## src/rtl/gcd_seq_pkg.sv

```systemverilog
// ----------------------------------------------------------------------------
// gcd_seq_pkg
// Shared definitions for the GCD sequencer:
//   - default WIDTH / TIMEOUT / CNT_W values
//   - state_t : sequencer FSM states
// No ports (package).
// ----------------------------------------------------------------------------
package gcd_seq_pkg;

    localparam int DEF_WIDTH   = 16;     // operand/result width of the GCD datapath
    localparam int DEF_TIMEOUT = 70000;  // RUN cycles allowed before abort
    localparam int DEF_CNT_W   = 17;     // wide enough to reach DEF_TIMEOUT without wrap

    typedef enum logic [1:0] {
        IDLE = 2'd0,  // waiting for an operand pair
        LOAD = 2'd1,  // one-cycle load strobe into the GCD
        RUN  = 2'd2,  // GCD iterating, cycle counter running
        DONE = 2'd3   // result presented until the consumer takes it
    } state_t;

endpackage : gcd_seq_pkg

```

## src/rtl/gcd_sequencer_if.sv

```systemverilog
// ----------------------------------------------------------------------------
// gcd_sequencer_if
// Bundles the sequencer's handshake and GCD-side signals.
//   Operand side : in_valid, in_ready, in_a, in_b
//   Result side  : out_valid, out_ready, out_z, out_err, out_cycles
//   GCD side     : gcd_a, gcd_b, gcd_e (to GCD), gcd_z, gcd_v (from GCD)
// Modports:
//   master : the sequencer itself
//   slave  : its surroundings (producer, consumer and the GCD instance)
// ----------------------------------------------------------------------------
interface gcd_sequencer_if #(
    parameter int WIDTH = gcd_seq_pkg::DEF_WIDTH,
    parameter int CNT_W = gcd_seq_pkg::DEF_CNT_W
);

    logic             in_valid;
    logic             in_ready;
    logic [WIDTH-1:0] in_a;
    logic [WIDTH-1:0] in_b;

    logic             out_valid;
    logic             out_ready;
    logic [WIDTH-1:0] out_z;
    logic             out_err;
    logic [CNT_W-1:0] out_cycles;

    logic [WIDTH-1:0] gcd_a;
    logic [WIDTH-1:0] gcd_b;
    logic             gcd_e;
    logic [WIDTH-1:0] gcd_z;
    logic             gcd_v;

    modport master (
        input  in_valid, in_a, in_b, out_ready, gcd_z, gcd_v,
        output in_ready, out_valid, out_z, out_err, out_cycles, gcd_a, gcd_b, gcd_e
    );

    modport slave (
        output in_valid, in_a, in_b, out_ready, gcd_z, gcd_v,
        input  in_ready, out_valid, out_z, out_err, out_cycles, gcd_a, gcd_b, gcd_e
    );

endinterface : gcd_sequencer_if

```

## src/rtl/gcd_sequencer.sv

```systemverilog
// ----------------------------------------------------------------------------
// gcd_sequencer
// Drives an iterative GCD core that sits beside it at the parent level:
// accepts one operand pair, pulses the GCD load strobe for one cycle, counts
// RUN cycles until the GCD reports valid (or the count reaches TIMEOUT), then
// holds the result until the consumer takes it. A zero first operand is
// answered directly (out_z = in_b) because the GCD never terminates for it.
//
// Ports:
//   clk   : rising-edge clock
//   reset : asynchronous, active-high reset
//   bus   : gcd_sequencer_if.master (operand, result and GCD-side signals)
// ----------------------------------------------------------------------------
module gcd_sequencer
    import gcd_seq_pkg::*;
#(
    parameter int WIDTH   = DEF_WIDTH,
    parameter int TIMEOUT = DEF_TIMEOUT,
    parameter int CNT_W   = DEF_CNT_W
) (
    input  logic            clk,
    input  logic            reset,
    gcd_sequencer_if.master bus
);

    state_t           state;
    state_t           state_next;

    logic [WIDTH-1:0] op_a;
    logic [WIDTH-1:0] op_b;
    logic [CNT_W-1:0] cnt;
    logic [CNT_W-1:0] cnt_inc;
    logic             timeout_hit;

    logic [WIDTH-1:0] res_z;
    logic             res_err;
    logic [CNT_W-1:0] res_cycles;

    // The result counts the RUN cycle in which gcd_v is seen, so the compare
    // and the captured cycle count both use the incremented value.
    assign cnt_inc     = cnt + CNT_W'(1);
    assign timeout_hit = (cnt_inc == CNT_W'(TIMEOUT));

    // ------------------------------------------------------------------
    // State register
    // ------------------------------------------------------------------
    always_ff @(posedge clk or posedge reset) begin
        if (reset) begin
            state <= IDLE;
        end else begin
            // NOTE: clocked state uses non-blocking assignments so every
            // register samples the pre-edge values of its neighbours.
            state <= state_next;
        end
    end

    // ------------------------------------------------------------------
    // Operand, counter and result registers
    // ------------------------------------------------------------------
    always_ff @(posedge clk or posedge reset) begin
        if (reset) begin
            op_a       <= '0;
            op_b       <= '0;
            cnt        <= '0;
            res_z      <= '0;
            res_err    <= 1'b0;
            res_cycles <= '0;
        end else begin
            case (state)
                IDLE: begin
                    if (bus.in_valid) begin
                        op_a <= bus.in_a;
                        op_b <= bus.in_b;
                        // Counter starts from zero for the LOAD that follows.
                        cnt  <= '0;
                        if (bus.in_a == '0) begin
                            res_z      <= bus.in_b;
                            res_err    <= 1'b0;
                            res_cycles <= '0;
                        end
                    end
                end
                RUN: begin
                    cnt <= cnt_inc;
                    // gcd_v wins over a timeout landing in the same cycle.
                    if (bus.gcd_v) begin
                        res_z      <= bus.gcd_z;
                        res_err    <= 1'b0;
                        res_cycles <= cnt_inc;
                    end else if (timeout_hit) begin
                        res_z      <= '0;
                        res_err    <= 1'b1;
                        res_cycles <= cnt_inc;
                    end
                end
                default: ;  // LOAD and DONE hold everything
            endcase
        end
    end

    // ------------------------------------------------------------------
    // Next state and outputs
    // ------------------------------------------------------------------
    always_comb begin
        // NOTE: every signal written here gets a default first, so no path
        // through the case statement can infer a latch.
        state_next     = state;
        bus.in_ready   = 1'b0;
        bus.gcd_e      = 1'b0;
        bus.out_valid  = 1'b0;
        bus.gcd_a      = op_a;
        bus.gcd_b      = op_b;
        bus.out_z      = res_z;
        bus.out_err    = res_err;
        bus.out_cycles = res_cycles;

        case (state)
            IDLE: begin
                bus.in_ready = 1'b1;
                if (bus.in_valid) begin
                    state_next = (bus.in_a == '0) ? DONE : LOAD;
                end
            end
            LOAD: begin
                // gcd_v still reflects the previous job here; it is ignored.
                bus.gcd_e  = 1'b1;
                state_next = RUN;
            end
            RUN: begin
                if (bus.gcd_v || timeout_hit) begin
                    state_next = DONE;
                end
            end
            DONE: begin
                bus.out_valid = 1'b1;
                if (bus.out_ready) begin
                    state_next = IDLE;
                end
            end
            default: state_next = IDLE;
        endcase
    end

endmodule : gcd_sequencer

```

## src/flat_wrapper.sv

```systemverilog
// flat-port wrapper written by rule: the top's interface ports become plain ports
module gcd_sequencer_flat import gcd_seq_pkg::*;
#(
    parameter int WIDTH   = DEF_WIDTH,
    parameter int TIMEOUT = DEF_TIMEOUT,
    parameter int CNT_W   = DEF_CNT_W
)
  (clk, reset, bus_in_valid, bus_in_a, bus_in_b, bus_out_ready, bus_gcd_z, bus_gcd_v, bus_in_ready, bus_out_valid, bus_out_z, bus_out_err, bus_out_cycles, bus_gcd_a, bus_gcd_b, bus_gcd_e);
  gcd_sequencer_if #(.WIDTH(WIDTH), .CNT_W(CNT_W)) bus_i ();
  input  logic clk;
  input  logic reset;
  input wire logic [$bits(bus_i.in_valid)-1:0] bus_in_valid;
  input wire logic [$bits(bus_i.in_a)-1:0] bus_in_a;
  input wire logic [$bits(bus_i.in_b)-1:0] bus_in_b;
  input wire logic [$bits(bus_i.out_ready)-1:0] bus_out_ready;
  input wire logic [$bits(bus_i.gcd_z)-1:0] bus_gcd_z;
  input wire logic [$bits(bus_i.gcd_v)-1:0] bus_gcd_v;
  output wire logic [$bits(bus_i.in_ready)-1:0] bus_in_ready;
  output wire logic [$bits(bus_i.out_valid)-1:0] bus_out_valid;
  output wire logic [$bits(bus_i.out_z)-1:0] bus_out_z;
  output wire logic [$bits(bus_i.out_err)-1:0] bus_out_err;
  output wire logic [$bits(bus_i.out_cycles)-1:0] bus_out_cycles;
  output wire logic [$bits(bus_i.gcd_a)-1:0] bus_gcd_a;
  output wire logic [$bits(bus_i.gcd_b)-1:0] bus_gcd_b;
  output wire logic [$bits(bus_i.gcd_e)-1:0] bus_gcd_e;
  assign bus_i.in_valid = bus_in_valid;
  assign bus_i.in_a = bus_in_a;
  assign bus_i.in_b = bus_in_b;
  assign bus_i.out_ready = bus_out_ready;
  assign bus_i.gcd_z = bus_gcd_z;
  assign bus_i.gcd_v = bus_gcd_v;
  assign bus_in_ready = bus_i.in_ready;
  assign bus_out_valid = bus_i.out_valid;
  assign bus_out_z = bus_i.out_z;
  assign bus_out_err = bus_i.out_err;
  assign bus_out_cycles = bus_i.out_cycles;
  assign bus_gcd_a = bus_i.gcd_a;
  assign bus_gcd_b = bus_i.gcd_b;
  assign bus_gcd_e = bus_i.gcd_e;
  gcd_sequencer #(.WIDTH(WIDTH), .TIMEOUT(TIMEOUT), .CNT_W(CNT_W)) u_core (.clk(clk), .reset(reset), .bus(bus_i));
endmodule
```

## config.mk

```make
export PLATFORM = ihp-sg13g2
export DESIGN_NAME = gcd_sequencer_flat
export DESIGN_NICKNAME = d
export VERILOG_FILES = /design/src/rtl/gcd_seq_pkg.sv /design/src/rtl/gcd_sequencer_if.sv /design/src/rtl/gcd_sequencer.sv /design/src/flat_wrapper.sv
export SDC_FILE = /design/constraint.sdc
export NUM_CORES = 1
export LEC_CHECK = 0
export ABC_AREA = 1
export BUFFER_PORTS_ARGS = -buffer_cell sg13g2_buf_2
export CAP_MARGIN = 20
export CORE_ASPECT_RATIO = 0.8
export CORE_UTILIZATION = 48
export CTS_BUF_LIST = sg13g2_buf_4 sg13g2_buf_8 sg13g2_buf_16
export CTS_CLUSTER_DIAMETER = 50
export DETAILED_ROUTE_END_ITERATION = 12
export GPL_TIMING_DRIVEN = 0
export PLACE_DENSITY_LB_ADDON = 0.25
export RECOVER_POWER = 25
export SLEW_MARGIN = 40
export SYNTH_ARGS = -nofsm -noshare
export SYNTH_HDL_FRONTEND = slang
export SYNTH_SLANG_ARGS = --single-unit
```

## constraint.sdc

```tcl
create_clock -name clk -period 1.9 [get_ports clk]
set_input_delay 0.095 -clock clk [delete_from_list [all_inputs] [get_ports clk]]
set_output_delay 0.095 -clock clk [all_outputs]
set_load 0.01 [all_outputs]
```

==> impl_metrics.csv, run 1 <==
group,metric,value,unit
power_and_ir_drop,p_leak,374.0,nW
layout,multi_input_area,0.002889,mm2
die,rows,29,
power_and_ir_drop,power,8.095,mW
power_and_ir_drop,p_per_area,726.9,mW/mm2
setup_path,required,2.07,ns
sta,worstMarginPinSlew,0.3962,ns
sta,hold_violations,0,
setup_path,worst-path-max-fanout,8,
drt,wl_metal3,8.774,mm
setup_path,cp.arrival,2.30,ns
drt,drt-wirelength-per-cell,27.97,um
sta,drv_fanout,1,
global_route,grtUsagemetal2,26.18,%
sta,post-route-period-util,112.2,%
drt,ant_nets,0,
global_route,overflow,0,
die,fp.dieW,176.6,um
die,taps,0,
clock_network,insertion_delay,0.29,ns
power_and_ir_drop,switching_share,26.55,%
layout,layout-drive-gt1-share,36.07,%
die,dieArea,0.02620,mm2
clock_network,clock_sinks,85,
global_route,grt_use_metal3,16.08,%
drt,drc_errors,0,
setup_path,worstPathCellList,"nand2_2 -> nor3_2 -> nand4_1 -> buf_2 -> nor3_2 -> nand4_1 -> buf_2 -> nor3_2 -> buf_2 -> nand4_1 -> nand2_2 -> nand2_2 -> nand2_2 -> buf_8 -> buf_16 -> buf_16 -> buf_16 -> nand4_1 -> nand2_2",
synth,synth_top_area_share,54.05,%
drt,via_per_inst,5.868,
synth,ys_ff_latch,85,
drt,vias,4213,
clock_network,clk_transition_reported_paths,0.03,ns
clock_network,cts-buffers-inserted,17,
synth,ys_top_cells_by_area,"dfrbpq_1 54%, nand2_2 9.0%, o21ai_1 6.9%",
sta,max_freq,0.4691,GHz
outcome,status,"finished, violations left",
global_route,grt_pass1_wl,30.13,mm
layout,nNetsFinal,762,
die,pin_count,122,
layout,design_area,0.01114,mm2
setup_path,setup.worst_path.class,"reg -> reg",
sta,setup_viol,36,
drt,metal2Wirelength,9.884,mm
clock_network,htreeDepth,4,
synth,syn_inst,465,
die,core_area,0.01547,mm2
synth,yosysSeqAreaShare,54.05,%
drt,metal4_length,1.384,mm
layout,stdcell_count,718,
synth,yosysWarnings,1,
synth,synth.avg_cell_area,16.57,um2
power_and_ir_drop,switchingPower,2.150,mW
setup_path,critPathLaunchType,"flop",
flow_run,maxCapViolCount,0,
global_route,busiest_layer,"Metal2",
synth,synth_fp_nets,518,
synth,syn-cell-area,0.007704,mm2
hold_path,hold_start,"bus_in_b[2]",
setup_path,cpPeakStageDelay,0.19,ns
power_and_ir_drop,vdd.ir_drop.worst,0.008105,V
clock_network,cts_max_path_buffers,2,
setup_path,crit_buf_inv,7,
place,placed_cell_area,0.009083,mm2
power_and_ir_drop,p_seq_share,44.3,%
synth,synth.largest_area_cell,"dfrbpq_1",
sta,finalWorstSetupSlack,-0.2317,ns
setup_path,cp-end-kind,"flop",
outcome,violations,"fanout limit, setup timing",
global_route,grt_use_total,10.37,%
clock_network,cts_tree,"built",
power_and_ir_drop,p_int,5.945,mW
power_and_ir_drop,clkPwrFrac,23.0,%
hold_path,hold_path.class,"in -> reg",
place,hpwlAfterDp,14.33,mm
layout,area_delta_synth_final,44.56,%
layout,fill_cells,681,
drt,first_pass_iters,4,
synth,yosysUniqueCellTypes,24,
sta,post-route-min-period,2.132,ns
sta,drv_slew,0,
sta,clock_skew,0.002927,ns
layout,num_antenna_cells,0,
global_route,grt_pass1_vias,4288,
global_route,antenna_found_initial,0,
setup_path,reg2reg_from,"u_core.cnt[0]",
place,gp_congestion,0.5730,
sta,rsz0062_at_grt,"true",
place,portBuffers,120,
global_route,use_metal4,0.4371,%
drt,drtIter0Drc,357,
setup_path,crit_slowest_cell,"dfrbpq_2",
setup_path,crit_family,"simple AND/OR/NAND/NOR gates",
setup_path,cp_common_cell,"nand2_2",
layout,register_area,0.004171,mm2
die,dieHeight,148.3,um
power_and_ir_drop,pwr-share-comb,32.7,%
global_route,grt_max_degree,17,
clock_network,cts-root-buf,"buf_8",
place,dp.cells,625,
sta,relSlewSlack,84.20,%
setup_path,crit_start,"u_core.cnt[0]",
drt,wl,20.09,mm
sta,setup_tns,-6.151,ns
die,initial_core_util,49.80,%
## worst paths after layout
path	end	slack, ns	depth (start not counted)
worst max-delay path	u_core.bus.out_z[1]	-0.23	19
worst min-delay path	u_core.bus.gcd_b[2]	0.01	3
worst max register to register	u_core.bus.out_z[1]	-0.23	19
worst min register to register	u_core.bus.out_cycles[4]	0.28	2
max in group asynchronous	u_core.cnt[2]	1.19	5
min in group asynchronous	u_core.state[0]	0.23	3
## Yosys cell counts, drive strengths merged
cell and count:
and2 1, nand2 112, nor4 2, nand3 32, or2 1, inv 61
nor2 18, buf 28, nand3b 2, nand2b 6, nor3 10, o21ai 59
mux2 8, a21oi 3, nand4 33, xnor2 4, dfrbpq 85
## logic make-up after synthesis
kind of cell           after synthesis  share of synthesized area [%]
AND/OR/NAND/NOR                    217                          26.71
buffers and inverters               89                          9.162
flip-flops                          85                          54.05
AO/OA/AOI/OAI                       62                          7.442
XOR/XNOR                             4                         0.7537
multiplexers                         8                          1.884
## per-stage QoR
stage                     util [%]  setup slack, ns  hold WS (ns)
after floorplan                  -         -0.05769        0.2172
after global placement       56.84          -0.4856        0.2738
after detailed placement     58.71          -0.9500        0.2787
after CTS                    70.69          -0.1437     0.0001135
after global routing         71.99          -0.2939      0.002714
final                        71.99          -0.2317       0.01342
## flip-flops by register name, indices dropped and copies added (netlist names)
name,flops
u_core.bus.out_z,16
u_core.bus.gcd_b,16
u_core.bus.gcd_a,16
u_core.bus.out_cycles,17
u_core.state,2
u_core.cnt,17
u_core.bus.out_err,1
## power groups by stage
stage | Clock (mW) | Sequential [mW] | Combinational [mW]
3_5_place_dp | 0 | 3.58 | 2.10
6_report | 1.86 | 3.58 | 2.65
2_1_floorplan | 0 | 3.67 | 1.06
3_3_place_gp | 0 | 3.59 | 1.94
4_1_cts | 1.89 | 3.57 | 2.47
5_1_grt | 1.95 | 3.63 | 2.86
## worst register-to-register path, stage by stage (launching register included)
cell and delay [ns]:
dfrbpq_2 0.19, nand2_2 0.06, nor3_2 0.13, nand4_1 0.11, buf_2 0.11, nor3_2 0.08
nand4_1 0.10, buf_2 0.11, nor3_2 0.12, buf_2 0.12, nand4_1 0.16, nand2_2 0.08
nand2_2 0.05, nand2_2 0.05, buf_8 0.08, buf_16 0.07, buf_16 0.07, buf_16 0.07
nand4_1 0.18, nand2_2 0.06
## cell usage in the layout, fill, tap and decap left out
cell type,count
nand2_1,38
buf_2,129
inv_1,69
mux2_1,8
nand3_1,32
nand2b_1,6
a21oi_2,2
nor4_1,2
nor3_2,5
buf_16,30
dfrbpq_1,81
nor2_1,17
buf_8,11
and2_1,1
or2_1,1
nand2_2,74
dlygate4sd3_1,18
xnor2_1,4
nor2_2,1
nand3b_1,2
inv_2,3
o21ai_1,59
dfrbpq_2,4
buf_1,82
nor3_1,5
a21oi_1,1
nand4_1,33
## cell type report
type / count / area share (%)
flip-flops and latches: 85 / 37.46
multi-input cells: 291 / 25.94
repair buffers: 225 / 22.53
clock buffers: 17 / 6.729
plain buffers: 28 / 3.780
inverters: 61 / 3.030
clock inverters: 11 / 0.5376
## metal layers
metal	vias up	share of wire (%)
Metal1	2100	-
Metal2	1925	49
Metal3	184	44
Metal4	4	6.9
Metal5	-	0.21
## timing repair
item                                    in CTS  in global routing
hold buffers                                17                  1
pin swaps                                   25                 25
endpoints found under the setup margin      38                 40
hold endpoints to repair                    17                  1
resized for setup                           49                 30
setup buffers                               48                 10
Note: power is estimated with default switching activity, not from simulation.
==> run 2: changes to the inputs <==
- CORE_UTILIZATION: 48 -> 58
- clock period: 1.9 -> 2.5 ns (I/O delays scaled with it)
==> run 2 against run 1 <==
Against the previous run: the flow finishes with violations (fanout limit); largest power group unchanged; fmax is 11% lower; first-iteration DRC count is 37% higher; clock power is 22% lower; global-route usage is 2.7 points higher; critical endpoint is now u_core.bus.out_z[13]; design area is 2.6% lower; via count is 11% higher; highest routed layer unchanged; core utilization is 14 points higher; register-to-register slack better by 0.32 ns; largest cell class unchanged.
==> impl_metrics.csv, run 2 (synthesis results as in run 1) <==
group,metric,value,unit
hold_path,hold_start,"bus_gcd_z[9]",
outcome,status,"finished, violations left",
global_route,grt_pass1_vias,4482,
drt,first_pass_iters,5,
clock_network,cts_tree,"built",
die,taps,0,
global_route,overflow,0,
clock_network,cts-root-buf,"buf_4",
layout,register_area,0.004169,mm2
die,pin_count,122,
die,initial_core_util,61.16,%
clock_network,insertion_delay,0.47,ns
sta,post-route-min-period,2.408,ns
layout,stdcell_count,718,
global_route,grt_pass1_wl,33.02,mm
die,dieHeight,138.1,um
layout,num_antenna_cells,0,
global_route,grt_use_total,13.08,%
die,dieArea,0.02263,mm2
drt,drt-wirelength-per-cell,30.56,um
drt,metal2Wirelength,10.87,mm
clock_network,cts-buffers-inserted,17,
drt,vias,4657,
power_and_ir_drop,vdd.ir_drop.worst,0.01241,V
die,fp.dieW,163.9,um
sta,drv_fanout,1,
drt,wl_metal3,8.886,mm
sta,setup_viol,0,
layout,nNetsFinal,762,
place,preCtsSetupSlack,-0.3287,ns
flow_run,maxCapViolCount,0,
global_route,antenna_found_initial,0,
layout,area_delta_synth_final,40.77,%
sta,relSlewSlack,83.69,%
sta,drv_slew,0,
sta,setup_tns,0,ns
clock_network,htreeDepth,4,
drt,via_per_inst,6.486,
hold_path,min_path_cells,5,
setup_path,cp.arrival,2.76,ns
layout,mostFrequentLayoutCell,"buf_2",
sta,hold_violations,0,
place,placed_cell_area,0.009097,mm2
clock_network,clk_transition_reported_paths,0.04,ns
place,hpwlAfterDp,14.31,mm
layout,layout-drive-gt1-share,31.62,%
setup_path,reg2reg_slack,0.09,ns
place,dp.cells,627,
setup_path,cp-end-kind,"flop",
drt,wl,21.94,mm
setup_path,worst-path-max-fanout,8,
drt,drtIter0Drc,489,
setup_path,setup.worst_path.class,"reg -> reg",
setup_path,reg2reg_from,"u_core.cnt[0]",
hold_path,hold_path.class,"in -> reg",
place,portBuffers,120,
die,rows,26,
outcome,violations,"fanout limit",
sta,post-route-period-util,96.32,%
setup_path,required,2.85,ns
layout,fill_cells,397,
power_and_ir_drop,p_leak,219.4,nW
sta,finalWorstSetupSlack,0.09207,ns
die,core_area,0.01260,mm2
place,gp_congestion,0.5200,
setup_path,critPathLaunchType,"flop",
sta,worstMarginPinSlew,0.4090,ns
hold_path,hold_end,"u_core.bus.out_z[9]",
power_and_ir_drop,p_per_area,545.4,mW/mm2
layout,final_cell_mix,"123 x buf_2, 82 x dfrbpq_1, 71 x inv_1, 69 x buf_1, 64 x nand2_2",
drt,ant_nets,0,
clock_network,clock_sinks,85,
layout,design_area,0.01084,mm2
layout,multi_input_area,0.002834,mm2
drt,drc_errors,0,
drt,metal4_length,2.110,mm
sta,clock_skew,0.01914,ns
sta,max_freq,0.4153,GHz
setup_path,r2r-end,"u_core.bus.out_z[13]",
setup_path,reg2reg_depth,20,
clock_network,cts_max_path_buffers,2,
global_route,grt_max_degree,17,
run 2: where the power goes:
group | switching, mW | internal, mW | total, mW
Combinational | 0.976 | 0.762 | 1.74
Sequential | 0.204 | 2.52 | 2.73
Clock | 0.459 | 0.992 | 1.45
Total | 1.64 | 4.28 | 5.91
run 2: metal layers:
metal   share of wire [%]  global-route usage (%)  vias to the layer above
Metal5               0.33                       0                        -
Metal4                9.6                  0.3352                       11
Metal3                 41                   18.85                      354
Metal2                 50                   34.75                     2185
Metal1                  -                       -                     2107
run 2: worst max path at each step:
stage / end / cells after the start / from
floorplan: u_core.bus.out_cycles[0] / 15 / u_core.cnt[0]
global placement: u_core.bus.out_z[7] / 2 / reset
detailed placement: u_core.bus.out_z[3] / 16 / u_core.cnt[0]
CTS: u_core.bus.out_z[3] / 18 / u_core.cnt[1]
global route: u_core.bus.out_z[2] / 20 / u_core.cnt[1]
finish: u_core.bus.out_z[13] / 20 / u_core.cnt[0]
run 2: timing repair:
action                                 CTS  global route
pin swaps                                4            12
setup buffers                            5            11
hold buffers                            47             0
setup endpoints to repair               33            34
gates resized for setup                  0            17
endpoints found under the hold margin   48             0
run 2: cell type report:
class                   count  share of cell area (%)
flip-flops and latches     85                   38.45
multi-input cells         291                   26.13
repair buffers            225                   21.53
clock buffers              17                   6.826
plain buffers              28                   3.430
inverters                  61                   3.078
clock inverters            11                  0.5521
run 2: critical path: stages (launching register included):
cell,delay (ns)
dfrbpq_2,0.20
nand2_2,0.07
nor3_2,0.10
nand4_1,0.12
buf_2,0.12
nor3_2,0.13
nand4_1,0.17
buf_4,0.13
nor3_2,0.17
nand3_1,0.19
buf_2,0.13
nand2_1,0.04
nand2_2,0.07
nand2_2,0.05
nand2_2,0.07
nand3_1,0.07
buf_8,0.11
buf_16,0.08
buf_2,0.14
nand2_2,0.07
nand2_2,0.04
run 2: stage by stage:
stage	hold WS, ns	util (%)	power, mW
floorplan	0.2472	-	3.597
global placement	0.2750	69.81	4.179
detailed placement	0.2780	72.23	4.319
CTS	0.001185	85.03	5.818
global route	0.004893	86.10	6.159
finish	0.008388	86.10	5.914
==> run 3: changes to the inputs <==
- CORE_MARGIN: unset -> 25
- REMOVE_ABC_BUFFERS: unset -> 1
==> run 3 against run 2 <==
Against the previous run: the flow still finishes with violations (fanout limit); die area up 21%; worst setup slack worse by 0.021 ns; critical path depth down 2.
==> impl_metrics.csv, run 3 (synthesis results as in run 1) <==
group,metric,value,unit
outcome,status,"finished, violations left",
outcome,violations,"fanout limit",
setup_path,cp-end-kind,"flop",
setup_path,required,2.84,ns
setup_path,worst-path-max-fanout,8,
drt,drtIter0Drc,375,
drt,metal2Wirelength,10.87,mm
clock_network,cts-root-buf,"buf_4",
setup_path,critPathLaunchType,"flop",
sta,clock_skew,0.006598,ns
layout,area_delta_synth_final,37.31,%
layout,nNetsFinal,747,
die,fp.dieW,178.9,um
power_and_ir_drop,p_int,4.177,mW
setup_path,crit_slowest_cell,"dfrbpq_1",
layout,layout-drive-gt1-share,31.29,%
drt,wl_metal3,8.675,mm
clock_network,cts_max_path_buffers,2,
setup_path,crit_start,"u_core.cnt[0]",
place,hpwlAfterDp,14.45,mm
clock_network,clk_transition_reported_paths,0.04,ns
sta,finalWorstSetupSlack,0.07098,ns
drt,via_per_inst,6.135,
sta,hold_violations,0,
setup_path,cp.arrival,2.77,ns
sta,max_freq,0.4117,GHz
sta,worstMarginPinSlew,0.3269,ns
drt,vias,4313,
global_route,antenna_found_initial,0,
power_and_ir_drop,switchingPower,1.578,mW
sta,post-route-period-util,97.16,%
power_and_ir_drop,p_seq_share,47.1,%
power_and_ir_drop,vdd.ir_drop.worst,0.01349,V
die,core_area,0.01260,mm2
place,portBuffers,121,
layout,design_area,0.01058,mm2
global_route,grt_max_degree,17,
clock_network,cts-buffers-inserted,17,
setup_path,r2r-end,"u_core.bus.out_z[6]",
die,taps,0,
place,placed_cell_area,0.008843,mm2
setup_path,reg2reg_from,"u_core.cnt[0]",
global_route,grt_use_metal3,14.89,%
drt,drt-wirelength-per-cell,29.32,um
drt,first_pass_iters,5,
sta,setup_viol,0,
sta,drv_fanout,1,
drt,metal4_length,1.023,mm
clock_network,clock_sinks,85,
die,dieArea,0.02738,mm2
power_and_ir_drop,p_leak,232.9,nW
die,dieHeight,153.1,um
global_route,grtUsagemetal2,26.82,%
setup_path,setup.worst_path.class,"reg -> reg",
setup_path,reg2reg_depth,18,
drt,drc_errors,0,
setup_path,cpPeakStageDelay,0.21,ns
hold_path,hold_path.class,"in -> reg",
die,rows,26,
setup_path,crit_buf_inv,6,
sta,relSlewSlack,86.96,%
setup_path,reg2reg_slack,0.07,ns
clock_network,insertion_delay,0.46,ns
layout,num_antenna_cells,0,
place,preCtsSetupSlack,-0.6466,ns
setup_path,worstPathCellList,"nand2_2 -> nor3_2 -> nand4_1 -> buf_2 -> nor3_2 -> nand4_1 -> buf_1 -> buf_1 -> xnor2_1 -> nand3_1 -> a21oi_2 -> nand2_2 -> nand2_2 -> buf_1 -> buf_1 -> buf_2 -> nand4_1 -> nand2_2",
layout,final_cell_mix,"127 x buf_2, 85 x dfrbpq_1, 71 x inv_1, 64 x nand2_2, 59 x o21ai_1",
clock_network,htreeDepth,4,
global_route,use_metal4,0.2112,%
die,pin_count,122,
power_and_ir_drop,pwr-share-comb,28.0,%
power_and_ir_drop,p_per_area,544.1,mW/mm2
global_route,overflow,0,
global_route,grt_pass1_wl,31.15,mm
setup_path,endpoint,"u_core.bus.out_z[6]",
place,gp_congestion,0.5515,
global_route,grt_use_total,10.18,%
clock_network,cts_tree,"built",
sta,post-route-min-period,2.429,ns
layout,mostFrequentLayoutCell,"buf_2",
global_route,busiest_layer,"Metal2",
flow_run,maxCapViolCount,0,
drt,wl,20.62,mm
die,initial_core_util,61.16,%
power_and_ir_drop,clkPwrFrac,24.8,%
power_and_ir_drop,switching_share,27.42,%
drt,ant_nets,0,
setup_path,cp.depth,18,
setup_path,crit_family,"simple AND/OR/NAND/NOR gates",
sta,drv_slew,0,
global_route,grt_pass1_vias,4271,
-- run 3: cell count changes in the layout (fill, tap and decap cells not counted) --
| cell | before | now |
|---|---|---|
| dlygate4sd3_1 | 47 | 48 |
| buf_16 | 19 | 16 |
| dfrbpq_1 | 82 | 85 |
| dfrbpq_2 | 3 | 0 |
| buf_2 | 123 | 127 |
| buf_8 | 3 | 1 |
| buf_4 | 9 | 6 |
| buf_1 | 69 | 57 |
-- run 3: metal layers --
| layer | share of wire [%] | vias to the layer above |
|---|---|---|
| Metal1 | - | 2062 |
| Metal2 | 53 | 2061 |
| Metal3 | 42 | 185 |
| Metal4 | 5.0 | 5 |
| Metal5 | 0.21 | - |
-- run 3: final cells by class --
cell class / instances / area (um2)
clock buffer: 17 / 740.3
clock inverter: 11 / 59.88
fill: 413 / 2018
inverter: 61 / 333.9
multi-input combinational: 291 / 2834
sequential: 85 / 4164
timing repair buffer: 238 / 2446
-- run 3: per-stage QoR --
step / total power [mW] / utilization [%] / hold WS (ns) / std cells / TNS, ns
6_report: 5.755 / 83.98 / 0.02873 / 703 / 0
5_1_grt: 6.006 / 83.98 / 0.02176 / 703 / -1.731
3_3_place_gp: 4.079 / 66.93 / 0.2761 / 558 / -60.98
4_1_cts: 5.700 / 83.28 / 0.006048 / 694 / -0.0003302
2_1_floorplan: 3.463 / - / 0.2472 / 437 / -20.94
3_5_place_dp: 4.204 / 70.21 / 0.2776 / 615 / -17.03
-- run 3: worst min-delay path by stage --
stage	depth (start not counted)	from	to	slack, ns
finish	5	bus_gcd_v	u_core.bus.out_z[2]	0.03
global route	5	bus_gcd_z[13]	u_core.bus.out_z[13]	0.02
CTS	5	bus_gcd_z[13]	u_core.bus.out_z[13]	0.006
detailed placement	2	u_core.bus.out_z[15]	u_core.bus.out_z[15]	0.28
global placement	2	u_core.bus.out_z[1]	u_core.bus.out_z[1]	0.28
floorplan	2	bus_in_a[12]	u_core.bus.gcd_a[12]	0.25
-- run 3: tightest hold or removal path: cells and delay by family --
kind,cells,cell delay (ns)
AOI/OAI and AO/OA,1,0.06
and+or+nand+nor,3,0.18
buffers and inverters,1,0.09
-- run 3: power groups by stage --
stage                     clock network, mW  logic [mW]  registers (mW)
final                                  1.43        1.61            2.71
after global routing                   1.50        1.76            2.74
after CTS                              1.44        1.56            2.70
after detailed placement                  0        1.49            2.72
after global placement                    0        1.37            2.71
after floorplan                           0       0.675            2.79
-- run 3: timing repair --
action                                  4_1_cts  5_1_grt
setup buffers                                 5        9
hold endpoints to repair                     48        0
endpoints found under the setup margin       36       34
resized for setup                             9        4
pin swaps                                     5        6
hold buffers                                 48        0
